## config.mk

```make
export PLATFORM = asap7
export DESIGN_NAME = period_meter_flat
export DESIGN_NICKNAME = d
export VERILOG_FILES = /design/src/rtl/period_meter_pkg.sv /design/src/rtl/period_meter_if.sv /design/src/rtl/period_meter_sync_edge.sv /design/src/rtl/period_meter.sv /design/src/flat_wrapper.sv
export SDC_FILE = /design/constraint.sdc
export NUM_CORES = 1
export LEC_CHECK = 0
export BUFFER_PORTS_ARGS = -buffer_cell BUFx3_ASAP7_75t_R
export CORE_ASPECT_RATIO = 0.7
export CORE_MARGIN = 3
export CORE_UTILIZATION = 40
export CORNER = TC
export CTS_CLUSTER_SIZE = 30
export DETAILED_ROUTE_END_ITERATION = 16
export GPL_ROUTABILITY_DRIVEN = 0
export GPL_TIMING_DRIVEN = 0
export PLACE_DENSITY_LB_ADDON = 0.2
export SLEW_MARGIN = 0
export SYNTH_ARGS = -nofsm -noshare
export SYNTH_HDL_FRONTEND = slang
export SYNTH_SLANG_ARGS = --single-unit
export TNS_END_PERCENT = 1
```

## constraint.sdc

```tcl
# times in ps, capacitances in fF
create_clock -name clk_in -period 290 [get_ports clk_in]
set_input_delay 43.5 -clock clk_in [delete_from_list [all_inputs] [get_ports clk_in]]
set_output_delay 43.5 -clock clk_in [all_outputs]
set_load 1 [all_outputs]
```

## src/rtl/period_meter_pkg.sv

```systemverilog
// period_meter_pkg: shared types and defaults for the period meter.
//   state_t      - measurement FSM states
//   DEF_CNT_W    - default counter / result width
//   DEF_TIMEOUT  - default no-signal timeout in clk_in cycles
package period_meter_pkg;

  typedef enum logic [1:0] {
    IDLE    = 2'd0,
    ARM     = 2'd1,
    MEASURE = 2'd2
  } state_t;

  localparam int          DEF_CNT_W   = 24;
  localparam int unsigned DEF_TIMEOUT = 32'd10_000_000;

endpackage

```

## src/rtl/period_meter_if.sv

```systemverilog
// period_meter_if: result handshake between the meter and its consumer.
//   period       - captured interval in clk_in cycles
//   period_valid - period holds an unconsumed result
//   period_ready - consumer accepts the result this cycle
// master = meter side, slave = consumer side.
interface period_meter_if
  import period_meter_pkg::*;
#(
  parameter int CNT_W = DEF_CNT_W
);
  logic [CNT_W-1:0] period;
  logic             period_valid;
  logic             period_ready;

  modport master (output period, output period_valid, input  period_ready);
  modport slave  (input  period, input  period_valid, output period_ready);
endinterface

```

## src/rtl/period_meter_sync_edge.sv

```systemverilog
// sync_edge: brings the asynchronous pulse into clk_in and flags rising edges.
//   clk_in   - system clock
//   rst_n    - async active-low reset, clears every flop
//   i_pulse  - asynchronous pulse input
//   o_synced - synchronized level (last synchronizer stage)
//   o_rise   - one-cycle pulse: synced level high, previous level low
// SYNC_STAGES must be at least 2.
module sync_edge #(
  parameter int SYNC_STAGES = 2
) (
  input  logic clk_in,
  input  logic rst_n,
  input  logic i_pulse,
  output logic o_synced,
  output logic o_rise
);

  logic [SYNC_STAGES-1:0] r_sync;
  logic                   r_prev;

  always_ff @(posedge clk_in or negedge rst_n) begin
    if (!rst_n) begin
      r_sync <= '0;
      r_prev <= 1'b0;
    end else begin
      r_sync <= {r_sync[SYNC_STAGES-2:0], i_pulse};
      r_prev <= r_sync[SYNC_STAGES-1];
    end
  end

  assign o_synced = r_sync[SYNC_STAGES-1];
  assign o_rise   = r_sync[SYNC_STAGES-1] & ~r_prev;

endmodule

```

## src/rtl/period_meter.sv

```systemverilog
// period_meter: measures rising-edge-to-rising-edge interval of pulse_in.
//   clk_in     - system clock, all state changes on its rising edge
//   rst_n      - async active-low reset
//   pulse_in   - asynchronous pulse train
//   en         - measurement enable; low parks the FSM in IDLE
//   no_signal  - no edge within TIMEOUT cycles (cleared by next edge / en low)
//   overrun    - sticky: a result was dropped because the slot was full
//   res        - result handshake (period / period_valid / period_ready)
// With SYNC_STAGES=2 a rise sampled at edge k updates the result after edge k+2.
module period_meter
  import period_meter_pkg::*;
#(
  parameter int          CNT_W       = DEF_CNT_W,
  parameter int unsigned TIMEOUT     = DEF_TIMEOUT,
  parameter int          SYNC_STAGES = 2
) (
  input  logic                  clk_in,
  input  logic                  rst_n,
  input  logic                  pulse_in,
  input  logic                  en,
  output logic                  no_signal,
  output logic                  overrun,
  period_meter_if.master        res
);

  localparam logic [CNT_W-1:0] TO_CNT = CNT_W'(TIMEOUT);

  logic             w_synced;
  logic             w_rise;
  logic             w_edge;

  state_t           r_state, w_state_nxt;
  logic [CNT_W-1:0] r_cnt, w_cnt_nxt;
  logic             r_nosig, w_nosig_nxt;
  logic             w_cand_vld;

  logic [CNT_W-1:0] r_period;
  logic             r_valid;
  logic             r_overrun;
  logic             r_en_q;

  sync_edge #(.SYNC_STAGES(SYNC_STAGES)) u_sync (
    .clk_in   (clk_in),
    .rst_n    (rst_n),
    .i_pulse  (pulse_in),
    .o_synced (w_synced),
    .o_rise   (w_rise)
  );

  assign w_edge = w_rise & w_synced;

  // ---------------- FSM + counter ----------------
  always_ff @(posedge clk_in or negedge rst_n) begin
    if (!rst_n) begin
      r_state <= IDLE;
      r_cnt   <= '0;
      r_nosig <= 1'b0;
    end else begin
      r_state <= w_state_nxt;
      r_cnt   <= w_cnt_nxt;
      r_nosig <= w_nosig_nxt;
    end
  end

  always_comb begin
    w_state_nxt = r_state;
    w_cnt_nxt   = r_cnt;
    w_nosig_nxt = r_nosig;
    w_cand_vld  = 1'b0;
    if (!en) begin
      w_state_nxt = IDLE;
      w_cnt_nxt   = '0;
      w_nosig_nxt = 1'b0;
    end else begin
      case (r_state)
        IDLE: begin
          w_state_nxt = ARM;
          w_cnt_nxt   = '0;
        end
        ARM, MEASURE: begin
          // An edge wins over a coincident timeout.
          if (w_edge) begin
            w_state_nxt = MEASURE;
            w_cnt_nxt   = CNT_W'(1);
            w_nosig_nxt = 1'b0;
            // Only an edge that closes an interval yields a result.
            w_cand_vld  = (r_state == MEASURE);
          end else if (r_cnt == TO_CNT) begin
            w_state_nxt = ARM;
            w_cnt_nxt   = '0;
            w_nosig_nxt = 1'b1;
          end else begin
            w_cnt_nxt   = r_cnt + CNT_W'(1);
          end
        end
        default: begin
          w_state_nxt = IDLE;
          w_cnt_nxt   = '0;
        end
      endcase
    end
  end

  // ---------------- result slot ----------------
  // en only gates measuring; the slot keeps draining while en is low.
  always_ff @(posedge clk_in or negedge rst_n) begin
    if (!rst_n) begin
      r_period  <= '0;
      r_valid   <= 1'b0;
      r_overrun <= 1'b0;
      r_en_q    <= 1'b0;
    end else begin
      r_en_q <= en;
      if (w_cand_vld) begin
        if (!r_valid || res.period_ready) begin
          r_period <= r_cnt;
          r_valid  <= 1'b1;
        end else begin
          r_overrun <= 1'b1;
        end
      end else if (r_valid && res.period_ready) begin
        r_valid <= 1'b0;
      end
      if (en && !r_en_q) r_overrun <= 1'b0;
    end
  end

  assign res.period       = r_period;
  assign res.period_valid = r_valid;
  assign no_signal        = r_nosig;
  assign overrun          = r_overrun;

endmodule
```

## src/flat_wrapper.sv

```systemverilog
// flat-port wrapper written by rule: the top's interface ports become plain ports
module period_meter_flat import period_meter_pkg::*;
#(
  parameter int          CNT_W       = DEF_CNT_W,
  parameter int unsigned TIMEOUT     = DEF_TIMEOUT,
  parameter int          SYNC_STAGES = 2
)
  (clk_in, rst_n, pulse_in, en, no_signal, overrun, res_period, res_period_valid, res_period_ready);
  period_meter_if #(.CNT_W(CNT_W)) res_i ();
  input  logic clk_in;
  input  logic rst_n;
  input  logic pulse_in;
  input  logic en;
  output logic no_signal;
  output logic overrun;
  output wire logic [$bits(res_i.period)-1:0] res_period;
  output wire logic [$bits(res_i.period_valid)-1:0] res_period_valid;
  input wire logic [$bits(res_i.period_ready)-1:0] res_period_ready;
  assign res_period = res_i.period;
  assign res_period_valid = res_i.period_valid;
  assign res_i.period_ready = res_period_ready;
  period_meter #(.CNT_W(CNT_W), .TIMEOUT(TIMEOUT), .SYNC_STAGES(SYNC_STAGES)) u_core (.clk_in(clk_in), .rst_n(rst_n), .pulse_in(pulse_in), .en(en), .no_signal(no_signal), .overrun(overrun), .res(res_i));
endmodule
```

==> flow_summary.json, run 1 <==
{
  "fin_skew_ps": 3.35,
  "power_uw": 475,
  "worstPathArrival_ps": 353,
  "fp.dieH_um": 14.2,
  "report.final.slew_viol_count": 0,
  "synth_top_area_cell": "DFFASRHQNx1",
  "synthToLayoutAreaGrowth_pct": 29.5,
  "hold_viol": 0,
  "tritoncts": "done",
  "routed_wl_um": 794,
  "tightest_slew_ps": 178,
  "die_w_um": 17.7,
  "synth.avg_cell_area_um2": 0.153,
  "grt_max_degree": 58,
  "top_level_ports": 32,
  "startpoint_type": "flip-flop",
  "grt_overflow": 0,
  "n_antenna_cell": 0,
  "status": "finished, violations left",
  "setup_violations": 7,
  "synth_fa_ha_area_share_pct": 0,
  "clk_latency_ps": 61,
  "cts_root_buffer": "BUFx4",
  "min_path_type": "in -> reg",
  "synth_seq_cells": 57,
  "dp_hpwl_um": 551,
  "final_layout_size_suffix_gt1_share_pct": 33.5,
  "cp.required_ps": 333,
  "fin_util_pct": 54.6,
  "grt_setup_unrepaired": "true",
  "place_ws_ps": -53.0,
  "layout_min_cycle_time_ps": 310,
  "postPlaceCellArea_um2": 45.4,
  "wl_per_cell_um": 1.80,
  "initial_core_util_pct": 42.2,
  "path_class": "reg -> reg",
  "clockBufferDepth": 2,
  "vias": 2729,
  "first_iter_violations": 30,
  "rows": 29,
  "fin_ws_ps": -19.6,
  "violations": "negative setup slack",
  "crit_path_end_kind": "flip-flop",
  "via_per_inst": 6.20,
  "cp_max_fo": 6,
  "cts_buffers": 9,
  "grt_pass1_vias": 2493,
  "synthTopCellsByArea": "DFFASRHQNx1 56%, NAND2x1 8.9%, OA21x2 6.4%",
  "die_area_um2": 252,
  "core_area_um2": 91.3,
  "final_common_cell": "BUFx3",
  "fmax_mhz": 3230,
  "synth-simple-area-share_pct": 25.6,
  "syn-instance-count": 252,
  "layout_worst_path_cycle_share_pct": 107,
  "synth_compound_area_share_pct": 10.2,
  "syn_area_um2": 38.5,
  "htreeDepth": 3,
  "ys_warn_count": 1,
  "path_clk_slew_ps": 19,
  "drcViolationCount": 0,
  "first_pass_iters": 2,
  "dp_cells": 397,
  "ys_types": 26,
  "synth_xor_area_share_pct": 1.70,
  "numClockSinks": 57,
  "portBuffers": 31,
  "ir_worst_vdd_v": 0.00202,
  "fin_nets": 383,
  "yosys.area.top_type_share_pct": 56.1,
  "slew_headroom_pct": 44.4,
  "leakage_uw": 0.0393,
  "ys_seq_area_share_pct": 56.1,
  "powerDensity_nw_per_um2": 9510,
  "synth_comb_area_leader": "simple AND/OR/NAND/NOR gates",
  "instances_no_fill": 440,
  "drtAntennaViolNets": 0,
  "maxCapViolations": 0,
  "postLayoutCellArea_um2": 49.9,
  "final_cell_mix": "59 x BUFx3, 57 x DFFASRHQNx1, 57 x TIEHIx1, 39 x NAND2x1, 35 x INVx1",
  "track_usage_pct": 3.96,
  "grt_first_pass_wirelength_um": 1270
}
per-stage QoR:
stage               hold WS [ps]  setup TNS [ps]
floorplan                   22.3            -162
global placement            47.7           -1021
detailed placement          47.7           -1055
CTS                         5.74            -115
global route                3.65            -158
finish                      7.63            -110
registers in the layout, summed over array words and instances (netlist names):
register	flops
u_core.r_state	2
u_core.r_cnt	24
u_core.r_en_q	1
u_core.res.period_valid	1
u_core.res.period	24
u_core.overrun	1
u_core.u_sync.r_prev	1
u_core.no_signal	1
u_core.u_sync.r_sync	2
area by class of cell:
class                           count  area, µm²
Sequential cell                    57       21.6
Inverter                           35       1.53
Clock buffer                       14       1.75
Tap cell                           58       1.69
Clock inverter                      1     0.0729
Fill cell                         497       41.4
Timing Repair Buffer               60       5.18
Buffer                             11      0.904
Tie cell                           57       2.49
Multi-Input combinational cell    147       14.7
critical path: stages, from the launching register on:
cell	delay [ps]
DFFASRHQNx1	80
OR5x1	51
OR5x1	63
OR4x1	53
OAI21x1	16
AND3x2	28
path summary, 6_finish.rpt:
check | start | endpoint | slack, ps | cells after the start
min in group asynchronous | rst_n | u_core.res.period[19] | 9 | 1
max in group asynchronous | rst_n | u_core.r_cnt[0] | 242 | 1
hold reg to reg | u_core.u_sync.r_sync[0] | u_core.u_sync.r_sync[1] | 45 | 1
setup reg to reg | u_core.r_cnt[14] | u_core.r_cnt[21] | -20 | 5
hold / removal | res_period_ready | u_core.res.period_valid | 8 | 3
setup / recovery | u_core.r_cnt[14] | u_core.r_cnt[21] | -20 | 5
power by group:
group          internal, µW  switching [µW]
clock                   112            80.2
sequential              180            6.96
combinational          50.9            45.0
total                   342             132
layer usage:
layer,vias up,global-route usage (%),routed length [µm]
M1,1027,-,-
M2,1513,9.35,342
M3,163,7.16,353
M4,26,1.72,75
M5,0,1.06,23
M6,0,0,0
M7,-,0,0
repair_timing:
item,CTS,global route
hold buffers,5,0
setup endpoints to repair,32,29
setup buffers,18,6
pin swaps,11,7
gates resized for setup,6,5
hold endpoints to repair,3,0
synthesized netlist by cell type:
| cell type | number |
|---|---|
| AND5x1 | 2 |
| TIEHIx1 | 1 |
| OR4x1 | 7 |
| NOR2x1 | 4 |
| OR2x2 | 4 |
| AND4x1 | 3 |
| OAI21x1 | 7 |
| INVx1 | 35 |
| DFFASRHQNx1 | 57 |
| XNOR2x1 | 1 |
| AND2x2 | 3 |
| AND3x2 | 1 |
| XOR2x2 | 3 |
| OR3x1 | 12 |
| AO21x1 | 2 |
| BUFx3 | 1 |
| NAND3x1 | 1 |
| NAND2x1 | 39 |
| AOI22x1 | 1 |
| OA21x2 | 24 |
| BUFx2 | 11 |
| AND3x1 | 22 |
| OA211x2 | 3 |
| AND2x4 | 1 |
| OR5x1 | 6 |
| NOR3x1 | 1 |
kinds of logic after synthesis:
| kind of cell | after synthesis |
|---|---|
| xor gates and xnor gates | 4 |
| DFF | 57 |
| and+or+nand+nor | 106 |
| other | 1 |
| AOI/OAI and AO/OA | 37 |
| buffers and inverters | 47 |
No activity file was read; power rests on OpenSTA's default activity.
==> inputs of run 2 (changes only) <==
--- a/config.mk
+++ b/config.mk
@@ -14,9 +14,10 @@
 export DETAILED_ROUTE_END_ITERATION = 16
 export GPL_ROUTABILITY_DRIVEN = 0
 export GPL_TIMING_DRIVEN = 0
-export PLACE_DENSITY_LB_ADDON = 0.2
 export SLEW_MARGIN = 0
 export SYNTH_ARGS = -nofsm -noshare
 export SYNTH_HDL_FRONTEND = slang
+export SYNTH_HIERARCHICAL = 1
+export SYNTH_MINIMUM_KEEP_SIZE = 0
 export SYNTH_SLANG_ARGS = --single-unit
 export TNS_END_PERCENT = 1
==> run 2 against run 1 <==
Flip-flop and latch count stayed put. Sequential share of layout area grew 0.34 points. Largest cell class unchanged. Via count down 5.1%. Sequential power fell by 4%. First-iteration DRC count increased to 2.6 times the previous value. Register-to-register slack improved by 11 ps. Die area is 0.65% higher. Combinational power down 33%. Core utilization is 0.68 points lower. The flow still finishes with violations (negative setup slack). Cell area down 0.79%. Critical path type unchanged. Final cell count fell by 1.1%. Synthesized cell count is 1.6% higher.
==> flow_summary.json, run 2 <==
{
  "first_pass_iters": 4,
  "path_class": "reg -> reg",
  "final_layout_size_suffix_gt1_share_pct": 33.4,
  "wl_m2_um": 340,
  "cts_root_buffer": "BUFx4",
  "grt_pass1_vias": 2378,
  "power_uw": 406,
  "crit_top_cell": "OR5x1",
  "drcViolationCount": 0,
  "vias": 2589,
  "m4_wirelength_um": 83,
  "rows": 29,
  "p_int_uw": 294,
  "status": "finished, violations left",
  "via_per_inst": 5.95,
  "leakage_uw": 0.0383,
  "powerDensity_nw_per_um2": 8210,
  "postLayoutCellArea_um2": 49.5,
  "ys_seq_area_share_pct": 55.5,
  "slew_headroom_pct": 40.6,
  "initial_core_util_pct": 42.4,
  "fin_ws_ps": -8.22,
  "async_reset_ff_share_pct": 100,
  "path_clk_slew_ps": 18,
  "comb_power_share_pct": 15.9,
  "swShare_pct": 27.6,
  "cp_top_family": "simple AND/OR/NAND/NOR gates",
  "syn-instance-count": 256,
  "synth.avg_cell_area_um2": 0.152,
  "setup_violations": 22,
  "tightest_slew_ps": 190,
  "fin_tns_setup_ps": -77.2,
  "fmax_mhz": 3350,
  "layout_min_cycle_time_ps": 298,
  "syn_area_um2": 38.9,
  "netlist_top_cells_count": "57 x DFFASRHQNx1, 38 x INVx1, 38 x NAND2x1",
  "yosys.area.top_type_share_pct": 55.5,
  "htreeDepth": 3,
  "clockBufferDepth": 2,
  "track_usage_pct": 3.75,
  "grt_first_pass_wirelength_um": 1220,
  "synthTopCellsByArea": "DFFASRHQNx1 55%, NAND2x1 8.5%, OA21x2 7.1%",
  "routed_wl_um": 750,
  "numClockSinks": 57,
  "startpoint_type": "flip-flop",
  "p_switching_uw": 112,
  "fin_skew_ps": 3.53,
  "hold_viol": 0,
  "portBuffers": 31,
  "layout_worst_path_cycle_share_pct": 103,
  "synth_top_area_cell": "DFFASRHQNx1",
  "die_area_um2": 254,
  "grt_overflow": 0,
  "crit_path_end_kind": "flip-flop",
  "critPathMaxStageDelay_ps": 64,
  "grt_setup_unrepaired": "true",
  "top_level_ports": 32,
  "tritoncts": "done",
  "core_area_um2": 91.8,
  "ir_worst_vdd_v": 0.00187,
  "wl_m3_um": 303,
  "nFillCells": 515,
  "p_clk_share_pct": 40.2,
  "drtAntennaViolNets": 0,
  "ys_types": 26,
  "synthToLayoutAreaGrowth_pct": 27.1,
  "pwr-share-seq_pct": 44.0,
  "fp.dieH_um": 14.3,
  "final_cell_mix": "57 x DFFASRHQNx1, 57 x TIEHIx1, 52 x BUFx3, 38 x INVx1, 37 x NAND2x1",
  "violations": "negative setup slack",
  "die_w_um": 17.8,
  "ys_warn_count": 34,
  "wl_per_cell_um": 1.72,
  "yosys.cell_count.top_type": "DFFASRHQNx1",
  "crit_slowest_cell": "DFFASRHQNx1",
  "crit_chain": "OR5x1 > BUFx3 > OR4x1 > OR5x1 > NAND2x1 > AND3x1",
  "cp_max_fo": 2,
  "cts_buffers": 9,
  "maxCapViolations": 0,
  "fin_nets": 380,
  "postPlaceCellArea_um2": 45.8,
  "ys.flop_type": "DFFASRHQNx1",
  "grt_max_degree": 58,
  "holdWs_ps": 7.40,
  "synth_seq_cells": 57,
  "n_antenna_cell": 0,
  "first_iter_violations": 77,
  "crit_buf_inv": 1,
  "cp.required_ps": 333,
  "report.final.slew_viol_count": 0,
  "worstPathArrival_ps": 341,
  "clk_latency_ps": 60,
  "min_path_type": "in -> reg",
  "dp_hpwl_um": 531
}
-- run 2: changes by cell type in the layout (fill, tap and decap cells not counted), sizes merged, moves of 2 or more --
cell   change
OR4        -2
AND2       +3
OR5        -2
BUF       -10
XOR2       +2
OA211      -3
OA21       +3
INV        +3
AND4       +2
OR2        +3
-- run 2: worst register-to-register path, stage delays in order, from the launching register on --
cell and delay, ps:
DFFASRHQNx1 64, OR5x1 57, BUFx3 24, OR4x1 40, OR5x1 55, NAND2x1 15
AND3x1 26
-- run 2: repair_timing --
| action | 4_1_cts | 5_1_grt |
|---|---|---|
| gates resized for setup | 14 | 2 |
| setup buffers | 11 | 8 |
| endpoints found under the setup margin | 45 | 45 |
| endpoints found under the hold margin | 4 | 1 |
| pin swaps | 8 | 10 |
| gates cloned | 0 | 0 |
| hold buffers | 4 | 1 |
-- run 2: kinds of logic (layout without fill, tap and decap cells) --
family                    after synthesis  after routing  share of synthesized area, %
xor gates and xnor gates                6              6                          2.47
AOI/OAI and AO/OA                      38             38                          10.5
and+or+nand+nor                       105            105                          24.7
other                                   2             57                         0.225
DFF                                    57             57                          55.5
buffers and inverters                  48            114                          6.55
-- run 2: power by group through the flow --
stage               logic, µW  registers (µW)  clock network, µW
finish                   64.4             179                163
global route             70.4             179                175
CTS                      66.8             179                167
detailed placement       64.2             183                  0
global placement         63.9             183                  0
floorplan                36.2             183                  0
-- run 2: metal layers --
| layer | global-route usage (%) | up-vias | part of all wire (%) |
|---|---|---|---|
| M1 | - | 1011 | - |
| M2 | 9.24 | 1437 | 45 |
| M3 | 5.78 | 117 | 40 |
| M4 | 2.32 | 24 | 11 |
| M5 | 1.26 | 0 | 2.9 |
| M6 | 0 | 0 | 0 |
| M7 | 0 | - | 0 |
-- run 2: cell type report --
class                           count  area [µm²]  share of cell area, %
Clock buffer                       13        1.44                   2.92
Sequential cell                    57        21.6                   43.6
Timing Repair Buffer               55        4.86                   9.81
Buffer                              7       0.904                   1.83
Tie cell                           57        2.49                   5.04
Tap cell                           58        1.69                   3.42
Multi-Input combinational cell    149        14.8                   29.8
Inverter                           39        1.75                   3.53
-- run 2: final timing paths --
| kind | startpoint | to | slack, ps | cells after the start |
|---|---|---|---|---|
| max | u_core/r_cnt[2] | u_core/r_cnt[20] | -8 | 6 |
| min | en | u_core/r_en_q | 7 | 2 |
| max reg2reg | u_core/r_cnt[2] | u_core/r_cnt[20] | -8 | 6 |
| min reg2reg | u_core/u_sync/r_sync[0] | u_core/u_sync/r_sync[1] | 46 | 1 |
| max in group asynchronous | rst_n | u_core/res.period[4] | 219 | 2 |
| min in group asynchronous | rst_n | u_core/res.period[14] | 15 | 2 |
-- run 2: metrics by stage --
step | std cells | util [%] | setup WS (ps)
2_1_floorplan | 311 | - | -35.2
3_3_place_gp | 400 | 49.9 | -49.6
3_5_place_dp | 400 | 49.9 | -50.1
4_1_cts | 428 | 53.3 | -23.2
5_1_grt | 435 | 54.0 | -14.5
6_report | 435 | 54.0 | -8.22
==> inputs of run 3 (changes only) <==
--- a/config.mk
+++ b/config.mk
@@ -14,7 +14,6 @@
 export DETAILED_ROUTE_END_ITERATION = 16
 export GPL_ROUTABILITY_DRIVEN = 0
 export GPL_TIMING_DRIVEN = 0
-export SLEW_MARGIN = 0
 export SYNTH_ARGS = -nofsm -noshare
 export SYNTH_HDL_FRONTEND = slang
 export SYNTH_HIERARCHICAL = 1
==> constraint.sdc (replaced) <==
# times in ps, capacitances in fF
create_clock -name clk_in -period 280 [get_ports clk_in]
set_input_delay 42 -clock clk_in [delete_from_list [all_inputs] [get_ports clk_in]]
set_output_delay 42 -clock clk_in [all_outputs]
set_load 1 [all_outputs]
==> run 3 against run 2 <==
The flow still finishes with violations (negative setup slack). Clock skew shrank 0.23 ps. Cell area rose by 0.24%. Non-clock buffer count stayed put. Combinational power up 3.6%. Core utilization is 0.13 points higher. Total power grew 3.5%. Critical path depth unchanged. Flip-flop and latch count did not move. Global-route usage is essentially flat. Fmax hardly changed. Largest cell class unchanged.
==> flow_summary.json, run 3 (synthesized netlist as in run 2, its figures left out) <==
{
  "status": "finished, violations left",
  "violations": "negative setup slack",
  "drcViolationCount": 0,
  "core_area_um2": 91.8,
  "top_level_ports": 32,
  "portBuffers": 31,
  "rows": 29,
  "grt_overflow": 0,
  "grt_pass1_vias": 2389,
  "clockBufferDepth": 2,
  "fp.dieH_um": 14.3,
  "numClockSinks": 57,
  "dp_hpwl_um": 531,
  "ir_worst_vdd_v": 0.00193,
  "fin_nets": 380,
  "clk_latency_ps": 60,
  "htreeDepth": 3,
  "grt_max_degree": 58,
  "layout_min_cycle_time_ps": 298,
  "startpoint_type": "flip-flop",
  "fmax_mhz": 3350,
  "wl_per_cell_um": 1.73,
  "first_pass_iters": 4,
  "slew_headroom_pct": 41.2,
  "final_cell_mix": "57 x DFFASRHQNx1, 57 x TIEHIx1, 52 x BUFx3, 38 x INVx1, 37 x NAND2x1",
  "maxCapViolations": 0,
  "swShare_pct": 27.6,
  "powerDensity_nw_per_um2": 8470,
  "dp_cells": 400,
  "die_w_um": 17.8,
  "hold_viol": 0,
  "crit_path_end_kind": "flip-flop",
  "setup_violations": 44,
  "worstPathArrival_ps": 341,
  "grt_setup_unrepaired": "true",
  "tightest_slew_ps": 188,
  "leakage_uw": 0.0387,
  "pwr-share-seq_pct": 44.0,
  "die_area_um2": 254,
  "report.final.slew_viol_count": 0,
  "cts_buffers": 9,
  "grt_first_pass_wirelength_um": 1220,
  "cp_max_fo": 2,
  "first_iter_violations": 81,
  "n_antenna_cell": 0,
  "via_per_inst": 5.94,
  "p_int_uw": 305,
  "path_clk_slew_ps": 18,
  "comb_power_share_pct": 15.9,
  "fin_skew_ps": 3.30,
  "vias": 2584,
  "p_switching_uw": 116,
  "p_clk_share_pct": 40.1,
  "cp.required_ps": 323,
  "initial_core_util_pct": 42.4,
  "drtAntennaViolNets": 0,
  "track_usage_pct": 3.76,
  "fin_ws_ps": -18.4,
  "place_ws_ps": -60.1,
  "path_class": "reg -> reg",
  "layout_worst_path_cycle_share_pct": 107,
  "tritoncts": "done",
  "synthToLayoutAreaGrowth_pct": 27.4,
  "final_layout_size_suffix_gt1_share_pct": 33.4,
  "instances_no_fill": 435,
  "routed_wl_um": 752,
  "cts_root_buffer": "BUFx4",
  "min_path_type": "in -> reg"
}
-- run 3: cell types whose count changed in the layout (fill, tap and decap cells not counted) --
cell     before  now
BUFx6f        4    3
BUFx12f       1    2
-- run 3: timing repair --
action / CTS / global route
hold endpoints to repair: 4 / 1
hold buffers: 4 / 1
resized for setup: 16 / 1
setup endpoints to repair: 47 / 47
pin swaps: 8 / 11
setup buffers: 11 / 8
-- run 3: per-stage QoR --
step / power, µW / cell area, µm² / util (%) / TNS, ps / hold WS [ps]
floorplan: 227 / 41.3 / - / -885 / 20.8
global placement: 256 / 45.8 / 49.9 / -1765 / 46.1
detailed placement: 256 / 45.8 / 49.9 / -1832 / 46.2
CTS: 428 / 49.1 / 53.6 / -652 / 2.79
global route: 440 / 49.6 / 54.1 / -751 / 1.75
finish: 421 / 49.6 / 54.1 / -413 / 5.93
-- run 3: final timing paths --
kind / from / to / slack, ps / depth (start not counted)
setup / recovery: u_core/r_cnt[3] / u_core/r_cnt[20] / -18 / 6
hold / removal: en / u_core/r_en_q / 6 / 2
setup reg to reg: u_core/r_cnt[3] / u_core/r_cnt[20] / -18 / 6
hold reg to reg: u_core/u_sync/r_sync[0] / u_core/u_sync/r_sync[1] / 46 / 1
max in group asynchronous: rst_n / u_core/res.period[4] / 211 / 2
min in group asynchronous: rst_n / u_core/res.period[14] / 14 / 2
-- run 3: power groups by stage --
stage / logic (µW) / registers [µW] / clock network, µW
floorplan: 37.5 / 189 / 0
global placement: 66.1 / 190 / 0
detailed placement: 66.5 / 190 / 0
CTS: 69.2 / 185 / 173
global route: 72.9 / 186 / 181
finish: 66.7 / 185 / 169
-- run 3: critical path, cell delays in order, from the launching register on --
cell and delay (ps):
DFFASRHQNx1 65, OR5x1 56, BUFx3 24, OR4x1 40
OR5x1 55, NAND2x1 15, AND3x1 26
-- run 3: cell type report --
cell class	count	area (µm²)
plain buffers	7	1.02
clock buffers	13	1.44
fillers	514	42.1
inverters	39	1.75
multi-input cells	149	14.8
flip-flops and latches	57	21.6
well taps	58	1.69
tie cells	57	2.49
repair buffers	55	4.86
-- run 3: per-layer routing --
| metal | routed length, µm | global-route usage [%] |
|---|---|---|
| M7 | 0 | 0 |
| M6 | 0 | 0 |
| M2 | 341 | 9.24 |
| M5 | 22 | 1.26 |
| M3 | 307 | 5.79 |
| M4 | 81 | 2.32 |
